<file path="config.mk">
export PLATFORM = asap7
export DESIGN_NAME = pnode_rr_dispatch
export DESIGN_NICKNAME = d
export VERILOG_FILES = /design/src/rtl/pnode_rr_dispatch.sv
export SDC_FILE = /design/constraint.sdc
export NUM_CORES = 1
export LEC_CHECK = 0
export BUFFER_PORTS_ARGS = -buffer_cell BUFx2_ASAP7_75t_R
export CAP_MARGIN = 20
export CORE_MARGIN = 1
export CORE_UTILIZATION = 40
export CORNER = WC
export DETAILED_ROUTE_END_ITERATION = 8
export PLACE_DENSITY = 0.79
export SYNTH_ARGS = -nofsm -noshare
export SYNTH_HDL_FRONTEND = slang
export SYNTH_SLANG_ARGS = --single-unit
</file>
<file path="constraint.sdc">
# times in ps, capacitances in fF
create_clock -name clock -period 690 [get_ports clock]
set_clock_uncertainty 15 [all_clocks]
set_input_delay 69 -clock clock [delete_from_list [all_inputs] [get_ports clock]]
set_output_delay 69 -clock clock [all_outputs]
set_load 5 [all_outputs]
</file>
<file path="src/rtl/pnode_rr_dispatch.sv">
// pnode_rr_dispatch
//   Packet-atomic round-robin dispatcher. One ingress stream is shared among
//   NCOUNT pnodes. Each packet is locked to a single ready pnode from SOP to
//   EOP. Every grant issues an ordering tag {node id, sequence number}.
//
// Ports
//   clock, reset             rising-edge clock, async active-high reset
//   in_data/valid/sop/eop    ingress beat; in_ready is the ingress accept
//   node_data                ingress data broadcast to every pnode
//   node_valid[NCOUNT]       one-hot valid, only the locked node can be set
//   node_ready[NCOUNT]       per-pnode ready
//   tag_data/valid/ready     ordering tag {node id[3:0], seq[SEQW-1:0]}
//   drop_count               saturating count of non-SOP beats dropped in IDLE
//   busy                     high while a packet is locked (SEND)
module pnode_rr_dispatch #(
  parameter int unsigned NCOUNT = 8,
  parameter int unsigned DATAW  = 142,
  parameter int unsigned SEQW   = 10
) (
  input  logic              clock,
  input  logic              reset,
  input  logic [DATAW-1:0]  in_data,
  input  logic              in_valid,
  input  logic              in_sop,
  input  logic              in_eop,
  output logic              in_ready,
  output logic [DATAW-1:0]  node_data,
  output logic [NCOUNT-1:0] node_valid,
  input  logic [NCOUNT-1:0] node_ready,
  output logic [SEQW+3:0]   tag_data,
  output logic              tag_valid,
  input  logic              tag_ready,
  output logic [15:0]       drop_count,
  output logic              busy
);

  typedef enum logic {IDLE = 1'b0, SEND = 1'b1} state_t;

  state_t          state_q, state_d;
  logic [3:0]      sel_q, sel_d;
  logic [3:0]      ptr_q, ptr_d;
  logic [SEQW-1:0] seq_q, seq_d;
  logic            tag_valid_q, tag_valid_d;
  logic [SEQW+3:0] tag_data_q, tag_data_d;
  logic [15:0]     drop_q, drop_d;

  // Node vectors widened to 16 bits so a 4-bit node id indexes them directly.
  logic [15:0]     ready_ext;
  logic [15:0]     nv_ext;
  logic [3:0]      cand;
  logic [3:0]      idx;
  logic            found;
  logic            tag_free;
  logic            in_ready_c;

  function automatic logic [3:0] wrap_inc(input logic [3:0] v);
    return ((32'(v) + 32'd1) >= NCOUNT) ? 4'd0 : v + 4'd1;
  endfunction

  assign ready_ext = 16'(node_ready);

  // First ready node at or after ptr, wrapping modulo NCOUNT.
  always_comb begin
    cand  = '0;
    found = 1'b0;
    idx   = ptr_q;
    for (int unsigned k = 0; k < NCOUNT; k++) begin
      if (!found && ready_ext[idx]) begin
        found = 1'b1;
        cand  = idx;
      end
      idx = wrap_inc(idx);
    end
  end

  always_comb begin
    state_d     = state_q;
    sel_d       = sel_q;
    ptr_d       = ptr_q;
    seq_d       = seq_q;
    tag_valid_d = tag_valid_q;
    tag_data_d  = tag_data_q;
    drop_d      = drop_q;
    nv_ext      = '0;
    in_ready_c  = 1'b0;
    // A tag accepted this cycle frees the slot for a grant in the same cycle.
    tag_free    = !tag_valid_q || tag_ready;
    if (tag_valid_q && tag_ready) tag_valid_d = 1'b0;
    case (state_q)
      IDLE: begin
        if (in_valid && !in_sop) begin
          in_ready_c = 1'b1;
          if (drop_q != '1) drop_d = drop_q + 16'd1;
        end
        // The SOP beat is held here and transferred on the first SEND cycle.
        if (in_valid && in_sop && found && tag_free) begin
          state_d     = SEND;
          sel_d       = cand;
          tag_valid_d = 1'b1;
          tag_data_d  = {cand, seq_q};
          seq_d       = seq_q + SEQW'(1);
        end
      end
      SEND: begin
        nv_ext[sel_q] = in_valid;
        in_ready_c    = ready_ext[sel_q];
        if (in_valid && ready_ext[sel_q] && in_eop) begin
          state_d = IDLE;
          ptr_d   = wrap_inc(sel_q);
        end
      end
      default: state_d = IDLE;
    endcase
  end

  always_ff @(posedge clock or posedge reset) begin
    if (reset) begin
      state_q     <= IDLE;
      sel_q       <= '0;
      ptr_q       <= '0;
      seq_q       <= '0;
      tag_valid_q <= 1'b0;
      tag_data_q  <= '0;
      drop_q      <= '0;
    end else begin
      state_q     <= state_d;
      sel_q       <= sel_d;
      ptr_q       <= ptr_d;
      seq_q       <= seq_d;
      tag_valid_q <= tag_valid_d;
      tag_data_q  <= tag_data_d;
      drop_q      <= drop_d;
    end
  end

  // Reset gates the IDLE drop path, which would otherwise accept beats.
  assign in_ready   = in_ready_c & ~reset;
  assign node_valid = nv_ext[NCOUNT-1:0];
  assign node_data  = in_data;
  assign tag_data   = tag_data_q;
  assign tag_valid  = tag_valid_q;
  assign drop_count = drop_q;
  assign busy       = (state_q == SEND);

endmodule

</file>
==> reports/metrics.cfg, run 1 <==
[placement]
dp.cells=514
dpl_worst_slack_ps=46.3
place_hpwl_um=800
place.gp.congestion=0.566
portBuffers=53

[power_and_ir_drop]
comb_power_share_pct=65.6
power_switching_w=0.000185
p_sw_share_pct=44.3
ir_drop_mv=1.82
leakage_nw=518
clkPwrFrac_pct=7.9
p_int_w=0.000231
pwr-share-seq_pct=26.5
power.density_nw_per_um2=7810

[cts]
cts_tree=done
cts_buffers=5
cts_buffer_depth=2
cts_setup_buffers=0
clkLatencyLatePin_ps=82
cts.sinks=44
cts.htree.levels=2
clockRootBuffer=BUFx4
clkTransAtPathRegs_ps=40

[timing]
setup_tns_ps=0
fmax_mhz=1520
hold_viol=0
post-route-period-util_pct=95.0
fin_ws_ps=34.2
setup_violations=0
fin_crit_ps=656
rsz0062_at_grt=no
slew_headroom_pct=50.7
drv_slew=0
tightest_slew_ps=158

[job]
max-cap-violations=0

[critical_path]
critPathCaptureType=flip-flop
arrival_ps=698
worst_ep_required_time_ps=732
r2r_slack_ps=34
cp-start-kind=flip-flop
crit_path_max_fanout=11
crit_type=flip-flop to flip-flop
ff2ff_path_depth=8

[floorplan]
placementRows=43
floorplan.initialDensity_pct=40.6
core_area_sq_um=136
die_area_sq_um=189
fp.dieH_um=13.8
die_x_um=13.8
ios=339

[logic_synthesis]
ys.flop_type=DFFASRHQNx1
synth-seq-cells=44
synth_top_area_share_pct=30.2
syn-mean-instance-area_sq_um=0.115
async_flop_share_pct=100
synth_cell_types=35
synthCells=481
synth-seq-area-share_pct=30.2
yosys_warnings=1
synth.largest_area_cell=DFFASRHQNx1
synthTopCellsByArea=DFFASRHQNx1 (30%), BUFx2 (20%), NAND2x1 (5.1%)
synth_area_sq_um=55.3

[finish]
nNetsFinal=592
area_growth_pct=-3.51
fillCellCount=683
antenna_cells=0
layout.cells.non_filler=523
layout_commonest_cell=BUFx2
layout_common_cells=BUFx2 (60), INVx1 (51), DFFASRHQNx1 (44), TIEHIx1 (44), NAND2x1 (32)
seqCellArea_sq_um=16.7
drive_above_1_share_pct=39.4
multiInputGateArea_sq_um=24.4

[grt]
grt_pass1_wl_um=1540
grt_usage_pct=6.07
grt_max_degree=36
grt_pass1_vias=3250
grt_overflow=0

[run_status]
status=complete, no violations

[drt]
routedWlPerCell_um=1.86
drtAntennaViolNets=0
drt-vias-per-instance=6.84
routed_wl_um=973
first_iter_violations=94
vias=3576
drt_drc_violations_left=0
first_pass_iters=2

[hold_path]
hold_depth=3
min_path_type=primary input to flip-flop

==> state kept, by name, indices dropped and copies added (netlist names) <==
register	count
tag_valid	1
ptr_q	3
tag_data	10
seq_q	10
busy	1
sel_q	3
drop_count	16
==> cells by family (layout without fill, tap and decap cells) <==
family,count (synthesis),count (layout),share of synthesized area [%]
buf+inv,210,123,25.6
simple gates,116,116,18.8
compound gates,82,82,17.4
flops,44,44,30.2
xor+xnor,27,27,7.86
other cells,2,45,0.158
==> Yosys cell counts (2+ instances only) <==
master,count
AND2x2,15
AND3x1,13
AND4x1,2
AO21x1,6
AO221x1,3
AO22x1,3
AO32x1,3
AOI211x1,2
AOI21x1,3
AOI22x1,4
BUFx2,153
BUFx3,2
BUFx6f,2
DFFASRHQNx1,44
INVx1,52
NAND2x1,32
NOR2x1,5
OA211x2,21
OA21x2,22
OA22x2,2
OAI21x1,11
OR2x2,11
OR3x1,27
OR4x1,8
XNOR2x2,17
XOR2x2,9
==> power by group through the flow <==
stage	Clock, W	Sequential (W)	Combinational (W)
finish	0.0000329	0.000110	0.000274
global route	0.0000351	0.000112	0.000287
CTS	0.0000334	0.000110	0.000274
detailed placement	0	0.000112	0.000274
global placement	0	0.000111	0.000270
floorplan	0	0.000106	0.000271
==> critical path, cell delays in order, from the launching register on <==
cell,delay (ps)
DFFASRHQNx1,119
INVx1,62
OA211x2,79
OR3x1,56
OA211x2,63
AND2x4,37
AO21x1,71
OR4x1,73
XOR2x2,53
==> layout make-up <==
class	count	share of cell area (%)
multi-input combinational	225	45.7
clock buffer	5	0.956
tie	45	3.69
inverter	52	4.29
clock inverter	3	0.519
tap	86	4.70
timing repair buffer	63	8.91
sequential	44	31.3
==> final timing paths <==
kind                                            startpoint                         end
worst min-delay path                             tag_ready         tag_valid$_DFF_PP0_
worst max-delay path                  ptr_q[0]$_DFFE_PP0P_        seq_q[7]$_DFFE_PP0P_
worst min register to register  drop_count[15]$_DFFE_PP0P_  drop_count[15]$_DFFE_PP0P_
min in group asynchronous                            reset     tag_data[6]$_DFFE_PP0P_
max in group asynchronous                            reset        ptr_q[1]$_DFFE_PP0P_
worst max register to register        ptr_q[0]$_DFFE_PP0P_        seq_q[7]$_DFFE_PP0P_
==> metrics by stage <==
stage          power (W)  hold WS [ps]  area, sq um  util (%)
4_1_cts         0.000418          13.9         53.4      39.2
3_3_place_gp    0.000381          77.5         52.5      38.6
2_1_floorplan   0.000377          72.8         57.2         -
6_report        0.000417          16.0         53.4      39.2
3_5_place_dp    0.000386          80.1         52.5      38.6
5_1_grt         0.000434          14.2         53.4      39.2
==> what timing repair did <==
action                    CTS  global route
hold buffers                1             0
resized for setup           0             0
hold endpoints to repair   20             0
==> layer usage <==
| metal | track usage [%] | routed length, um | up-vias |
|---|---|---|---|
| M1 | - | - | 1286 |
| M2 | 13.1 | 356 | 1810 |
| M3 | 11.8 | 448 | 218 |
| M4 | 1.78 | 91 | 214 |
| M5 | 2.55 | 66 | 48 |
| M6 | 0.960 | 10 | 0 |
| M7 | 0 | 0 | - |
No activity file was read; power rests on OpenSTA's default activity.
==> inputs of run 2 (changes only) <==
Settings changed: PLACE_DENSITY 0.79 to 0.84.
==> run 2 against run 1 <==
  * Maximum frequency rose by 0.20%
  * Final area fell by 0.11%
  * Sequential cell count did not move
  * Non-clock buffer count did not move
  * Cell count did not move
  * Global-route usage rose by 0.28 points
  * Core utilization barely moved
  * Highest routed layer unchanged
  * Routed wire length rose by 4.7%
  * Critical path depth did not move
  * Via count rose by 2.0%
  * Sequential share of layout area barely moved
==> reports/metrics.cfg, run 2 (same netlist as run 1, synthesis figures left out) <==
[run_status]
status=complete, no violations

[timing]
setup_violations=0  ; unchanged
fin_ws_ps=35.5  ; +1.29 ps
hold_viol=0  ; unchanged
setup_tns_ps=0  ; unchanged
fin_crit_ps=654  ; -1.29 ps
fmax_mhz=1530  ; +0.20%
post-route-period-util_pct=94.9  ; -0.19 points
tightest_slew_ps=173  ; +15.1 ps
drv_slew=0  ; unchanged
slew_headroom_pct=45.9  ; -4.7 points
rsz0062_at_grt=no

[floorplan]
fp.dieH_um=13.8  ; unchanged
ios=339  ; unchanged
core_area_sq_um=136  ; unchanged
floorplan.initialDensity_pct=40.6  ; unchanged
placementRows=43  ; unchanged
die_area_sq_um=189  ; unchanged
die_x_um=13.8  ; unchanged

[grt]
grt_pass1_vias=3291  ; +1.3%
grt_usage_pct=6.35  ; +0.28 points
grt_overflow=0  ; unchanged
grt_max_degree=36  ; unchanged
grt_pass1_wl_um=1590  ; +3.3%

[power_and_ir_drop]
p_total_w=0.000417  ; about the same
leakage_nw=516  ; -0.37%
ir_drop_mv=1.95  ; +7.1%
power.density_nw_per_um2=7820  ; +0.17%

[placement]
portBuffers=53  ; unchanged
dpl_worst_slack_ps=46.4  ; +0.0951 ps
place.gp.congestion=0.559  ; -1.2%
dp.cells=514  ; unchanged
place_hpwl_um=820  ; +2.6%

[cts]
cts.htree.levels=2  ; unchanged
cts_buffer_depth=2  ; unchanged
cts_tree=done
clkTransAtPathRegs_ps=40  ; about the same
clockRootBuffer=BUFx4
clkLatencyLatePin_ps=84  ; +2 ps
cts.sinks=44  ; unchanged
cts_buffers=5  ; unchanged

[critical_path]
crit_buf_inv=1  ; unchanged
cp-start-kind=flip-flop
r2r_slack_ps=36  ; about the same
r2r-end=drop_count[2]$_DFFE_PP0P_
critPathCaptureType=flip-flop
crit_path_max_fanout=7  ; -4
cp_num_cells=8  ; unchanged
worstPathCellList=OR3x1, OR5x1, OR4x1, OR4x1, OAI21x1, BUFx2, OR3x1, XNOR2x2
worst_ep_required_time_ps=736  ; +4 ps
critPathTopFamily=simple AND/OR/NAND/NOR gates
ff2ff_path_depth=8  ; unchanged
crit_end=drop_count[2]$_DFFE_PP0P_
slowest_stage=DFFASRHQNx1
crit_start=drop_count[0]$_DFFE_PP0P_
crit_type=flip-flop to flip-flop
critPathMaxStageDelay_ps=120  ; about the same
arrival_ps=701  ; +3 ps
r2r-start=drop_count[0]$_DFFE_PP0P_

[finish]
layout_common_cells=BUFx2 (60), INVx1 (51), DFFASRHQNx1 (44), TIEHIx1 (44), NAND2x1 (32)
antenna_cells=0  ; unchanged
layout_commonest_cell=BUFx2
nNetsFinal=592  ; unchanged
area_growth_pct=-3.61
fillCellCount=638  ; -6.6%
layout.cells.non_filler=523  ; unchanged
fin_util_pct=39.2  ; -0.043 points
drive_above_1_share_pct=39.4  ; unchanged
largest_reg_flops=16  ; unchanged

[drt]
first_pass_iters=4  ; +2
dr_wl_m3_um=455  ; +1.6%
wl_m4_um=108  ; +19%
routed_wl_um=1020  ; +4.7%
routedWlPerCell_um=1.95  ; +4.7%
drt_drc_violations_left=0  ; unchanged
drtAntennaViolNets=0  ; unchanged
vias=3649  ; +2.0%
wl_m2_um=353  ; -0.84%
first_iter_violations=72  ; -23%
drt-vias-per-instance=6.98  ; +2.0%

[hold_path]
min_path_type=primary input to flip-flop
min_from=tag_ready

[job]
max-cap-violations=0  ; unchanged

[run 2: cell types whose count changed in the layout (fill, tap and decap cells not counted)]
cell / delta
BUFx3: +1
BUFx6f: -1
[run 2: per-layer routing]
layer	GRT usage, %	up-vias	share of wire [%]
M7	0	-	0
M6	2.65	0	3.6
M5	2.27	76	6.3
M4	1.95	188	11
M3	11.7	261	45
M2	13.9	1838	35
M1	-	1286	-
[run 2: stage by stage]
stage / hold WS [ps] / instance area (sq um)
5_1_grt: 10.1 / 53.3
4_1_cts: 11.4 / 53.3
3_5_place_dp: 83.8 / 52.4
2_1_floorplan: 72.8 / 57.2
3_3_place_gp: 80.2 / 52.4
6_report: 14.6 / 53.3
[run 2: layout make-up]
type | instances | area (sq um) | share of cell area [%]
Clock buffer | 5 | 0.510 | 0.957
Clock inverter | 3 | 0.277 | 0.520
Inverter | 52 | 2.29 | 4.29
Multi-Input combinational cell | 225 | 24.4 | 45.7
Sequential cell | 44 | 16.7 | 31.3
Tap cell | 86 | 2.51 | 4.70
Tie cell | 45 | 1.97 | 3.69
Timing Repair Buffer | 63 | 4.69 | 8.81
[run 2: worst register-to-register path: stages (launching register included)]
cell and delay (ps):
DFFASRHQNx1 120, OR3x1 60, OR5x1 92, OR4x1 83
OR4x1 75, OAI21x1 55, BUFx2 60, OR3x1 37
XNOR2x2 38
[run 2: worst min-delay path by stage]
stage,to,slack (ps),depth (start not counted)
finish,tag_valid$_DFF_PP0_,15,3
global route,tag_valid$_DFF_PP0_,10,3
CTS,tag_valid$_DFF_PP0_,11,3
detailed placement,drop_count[15]$_DFFE_PP0P_,84,1
global placement,drop_count[15]$_DFFE_PP0P_,80,1
floorplan,drop_count[15]$_DFFE_PP0P_,73,1
[run 2: power breakdown]
| group | switching (W) | leakage [nW] | internal, W | total [W] |
|---|---|---|---|---|
| Combinational | 0.000143 | 392 | 0.000131 | 0.000275 |
| Sequential | 0.0000213 | 111 | 0.0000875 | 0.000109 |
| Clock | 0.0000209 | 12.8 | 0.0000123 | 0.0000332 |
| Total | 0.000186 | 516 | 0.000231 | 0.000417 |
[run 2: repair_timing]
action                                 CTS  global route
gates resized for setup                  0             0
endpoints found under the hold margin   19             0
hold buffers                             1             0
setup buffers                            0             0
==> inputs of run 3 (changes only) <==
Settings changed: CORE_MARGIN 1 to 3, CORE_UTILIZATION 40 to 43, MAX_ROUTING_LAYER from default to M5, PLACE_DENSITY 0.84 to 0.89.
==> run 3 against run 2 <==
  * Sequential share of layout area is 0.069 points higher
  * Sequential cell count unchanged
  * Non-clock buffer count fell by 1
  * Routed wire length grew 8.0%
  * Maximum frequency is 0.57% higher
  * Power is 0.66% higher
  * Global-route usage fell by 0.82 points
  * Combinational power hardly changed
  * Critical path type unchanged
  * Largest cell class unchanged
  * Largest power group unchanged
==> reports/metrics.cfg, run 3 (same netlist as run 1, synthesis figures left out) <==
[run_status]
status=complete, no violations

[critical_path]
critPathMaxStageDelay_ps=94  ; -26 ps
worstPathCellList=BUFx3, OR2x2, XNOR2x2, OR3x1, AND4x1, AND2x4, AO21x1, OR4x1, XOR2x2
ff2ff_path_depth=9  ; +1
critPathTopFamily=simple AND/OR/NAND/NOR gates
slowest_stage=DFFASRHQNx1
r2r-start=ptr_q[0]$_DFFE_PP0P_
arrival_ps=692  ; -9 ps
cp-start-kind=flip-flop
r2r-end=seq_q[7]$_DFFE_PP0P_
worst_ep_required_time_ps=731  ; -5 ps
critPathCaptureType=flip-flop
r2r_slack_ps=39  ; +4 ps
crit_buf_inv=1  ; unchanged
cp_num_cells=9  ; +1
crit_type=flip-flop to flip-flop
crit_path_max_fanout=19  ; +12

[drt]
drt_drc_violations_left=0  ; unchanged
routedWlPerCell_um=2.13  ; +9.1%
drt-vias-per-instance=7.18  ; +2.8%
first_iter_violations=96  ; +33%
routed_wl_um=1100  ; +8.0%
vias=3717  ; +1.9%
first_pass_iters=4  ; unchanged
drtAntennaViolNets=0  ; unchanged

[power_and_ir_drop]
comb_power_share_pct=65.4  ; -0.5 points
p_sw_share_pct=44.3  ; -0.24 points
pwr-share-seq_pct=26.3  ; +0.2 points
clkPwrFrac_pct=8.3  ; +0.3 points
p_int_w=0.000233  ; +1.1%
power_switching_w=0.000186  ; +0.13%
ir_drop_mv=4.17  ; +110%
leakage_nw=517  ; +0.20%
power.density_nw_per_um2=7890  ; +0.89%

[finish]
drive_above_1_share_pct=39.2  ; -0.14 points
fillCellCount=571  ; -11%
layout_common_cells=BUFx2 (59), INVx1 (51), DFFASRHQNx1 (44), TIEHIx1 (44), NAND2x1 (32)
largest_reg_flops=16  ; unchanged
layout.cells.non_filler=518  ; -0.96%
area_growth_pct=-3.82
antenna_cells=0  ; unchanged
nNetsFinal=591  ; -0.17%
layout_commonest_cell=BUFx2

[timing]
fin_ws_ps=39.2  ; +3.69 ps
fmax_mhz=1540  ; +0.57%
fin_crit_ps=651  ; -3.69 ps
setup_violations=0  ; unchanged
post-route-period-util_pct=94.3  ; -0.53 points
hold_viol=0  ; unchanged
drv_slew=0  ; unchanged
rsz0062_at_grt=no
tightest_slew_ps=218  ; +45.1 ps
slew_headroom_pct=31.9  ; -14 points
setup_tns_ps=0  ; unchanged

[placement]
place_hpwl_um=921  ; +12%
portBuffers=53  ; unchanged
dpl_worst_slack_ps=51.7  ; +5.28 ps
place.gp.congestion=0.606  ; +8.5%
dp.cells=509  ; -0.97%

[floorplan]
die_x_um=17.3  ; +26%
die_area_sq_um=301  ; +59%
fp.dieH_um=17.3  ; +26%
ios=339  ; unchanged
floorplan.initialDensity_pct=44.3  ; +3.6 points
placementRows=41  ; -4.7%
core_area_sq_um=125  ; -8.2%

[cts]
cts.htree.levels=2  ; unchanged
clkLatencyLatePin_ps=84  ; about the same
cts_resized=0  ; unchanged
cts_buffer_depth=2  ; unchanged
cts_buffers=5  ; unchanged
clkTransAtPathRegs_ps=39  ; -2 ps
clockRootBuffer=BUFx4
cts_tree=done
cts.sinks=44  ; unchanged

[hold_path]
min_path_type=primary input to async pin

[grt]
grt_overflow=0  ; unchanged
grt_pass1_vias=3220  ; -2.2%
grt_usage_pct=5.53  ; -0.82 points
grt_max_degree=36  ; unchanged
grt_pass1_wl_um=1670  ; +5.3%

[job]
max-cap-violations=0  ; unchanged

-- run 3: cell count changes in the layout (fill, tap and decap cells not counted), sizes merged --
cell  previous run  this run
INV             55        54
-- run 3: what timing repair did --
item,CTS,global route
setup buffers,0,0
hold buffers,1,0
hold endpoints to repair,10,0
-- run 3: through the flow --
stage / utilization, % / hold WS, ps / total power (W) / cell area [sq um]
global route: 42.6 / 3.93 / 0.000437 / 53.2
finish: 42.6 / 6.90 / 0.000420 / 53.2
detailed placement: 41.8 / 78.0 / 0.000386 / 52.3
floorplan: - / 72.8 / 0.000377 / 57.2
CTS: 42.6 / 6.07 / 0.000420 / 53.2
global placement: 41.8 / 77.1 / 0.000380 / 52.3
-- run 3: power by group through the flow --
stage	clock network, W	logic [W]	registers, W
after floorplan	0	0.000271	0.000106
after global placement	0	0.000269	0.000111
after detailed placement	0	0.000274	0.000112
after CTS	0.0000354	0.000275	0.000110
after global routing	0.0000377	0.000288	0.000112
final	0.0000350	0.000274	0.000110
-- run 3: cell type report --
cell class / count / area [sq um] / share of cell area, %
inverter: 52 / 2.29 / 4.30
clock buffer: 6 / 0.685 / 1.29
clock inverter: 2 / 0.175 / 0.329
tap: 82 / 2.39 / 4.50
tie: 45 / 1.97 / 3.70
multi-input combinational: 225 / 24.4 / 45.8
sequential: 44 / 16.7 / 31.4
timing repair buffer: 62 / 4.62 / 8.69
-- run 3: worst max-delay path by stage --
stage,slack [ps],start,to
6_report,39,ptr_q[0]$_DFFE_PP0P_,seq_q[7]$_DFFE_PP0P_
5_1_grt,25,ptr_q[0]$_DFFE_PP0P_,seq_q[7]$_DFFE_PP0P_
4_1_cts,46,ptr_q[0]$_DFFE_PP0P_,seq_q[9]$_DFFE_PP0P_
3_5_place_dp,52,ptr_q[0]$_DFFE_PP0P_,seq_q[7]$_DFFE_PP0P_
3_3_place_gp,65,ptr_q[0]$_DFFE_PP0P_,seq_q[7]$_DFFE_PP0P_
2_1_floorplan,80,drop_count[1]$_DFFE_PP0P_,drop_count[9]$_DFFE_PP0P_
-- run 3: metal layers --
metal  wire (um)  vias up  track usage, %  share of wire, %
M1             -     1285               -                 -
M2           350     1876            8.64                32
M3           462      282            7.27                42
M4           186      274            2.85                17
M5           102        0            2.33               9.3
M6             0        0               -                 0
M7             0        -               -                 0
-- run 3: worst reg2reg max path: stages, from the launching register on --
cell         delay, ps
DFFASRHQNx1         94
BUFx3               58
OR2x2               57
XNOR2x2             63
OR3x1               63
AND4x1              40
AND2x4              40
AO21x1              71
OR4x1               73
XOR2x2              52
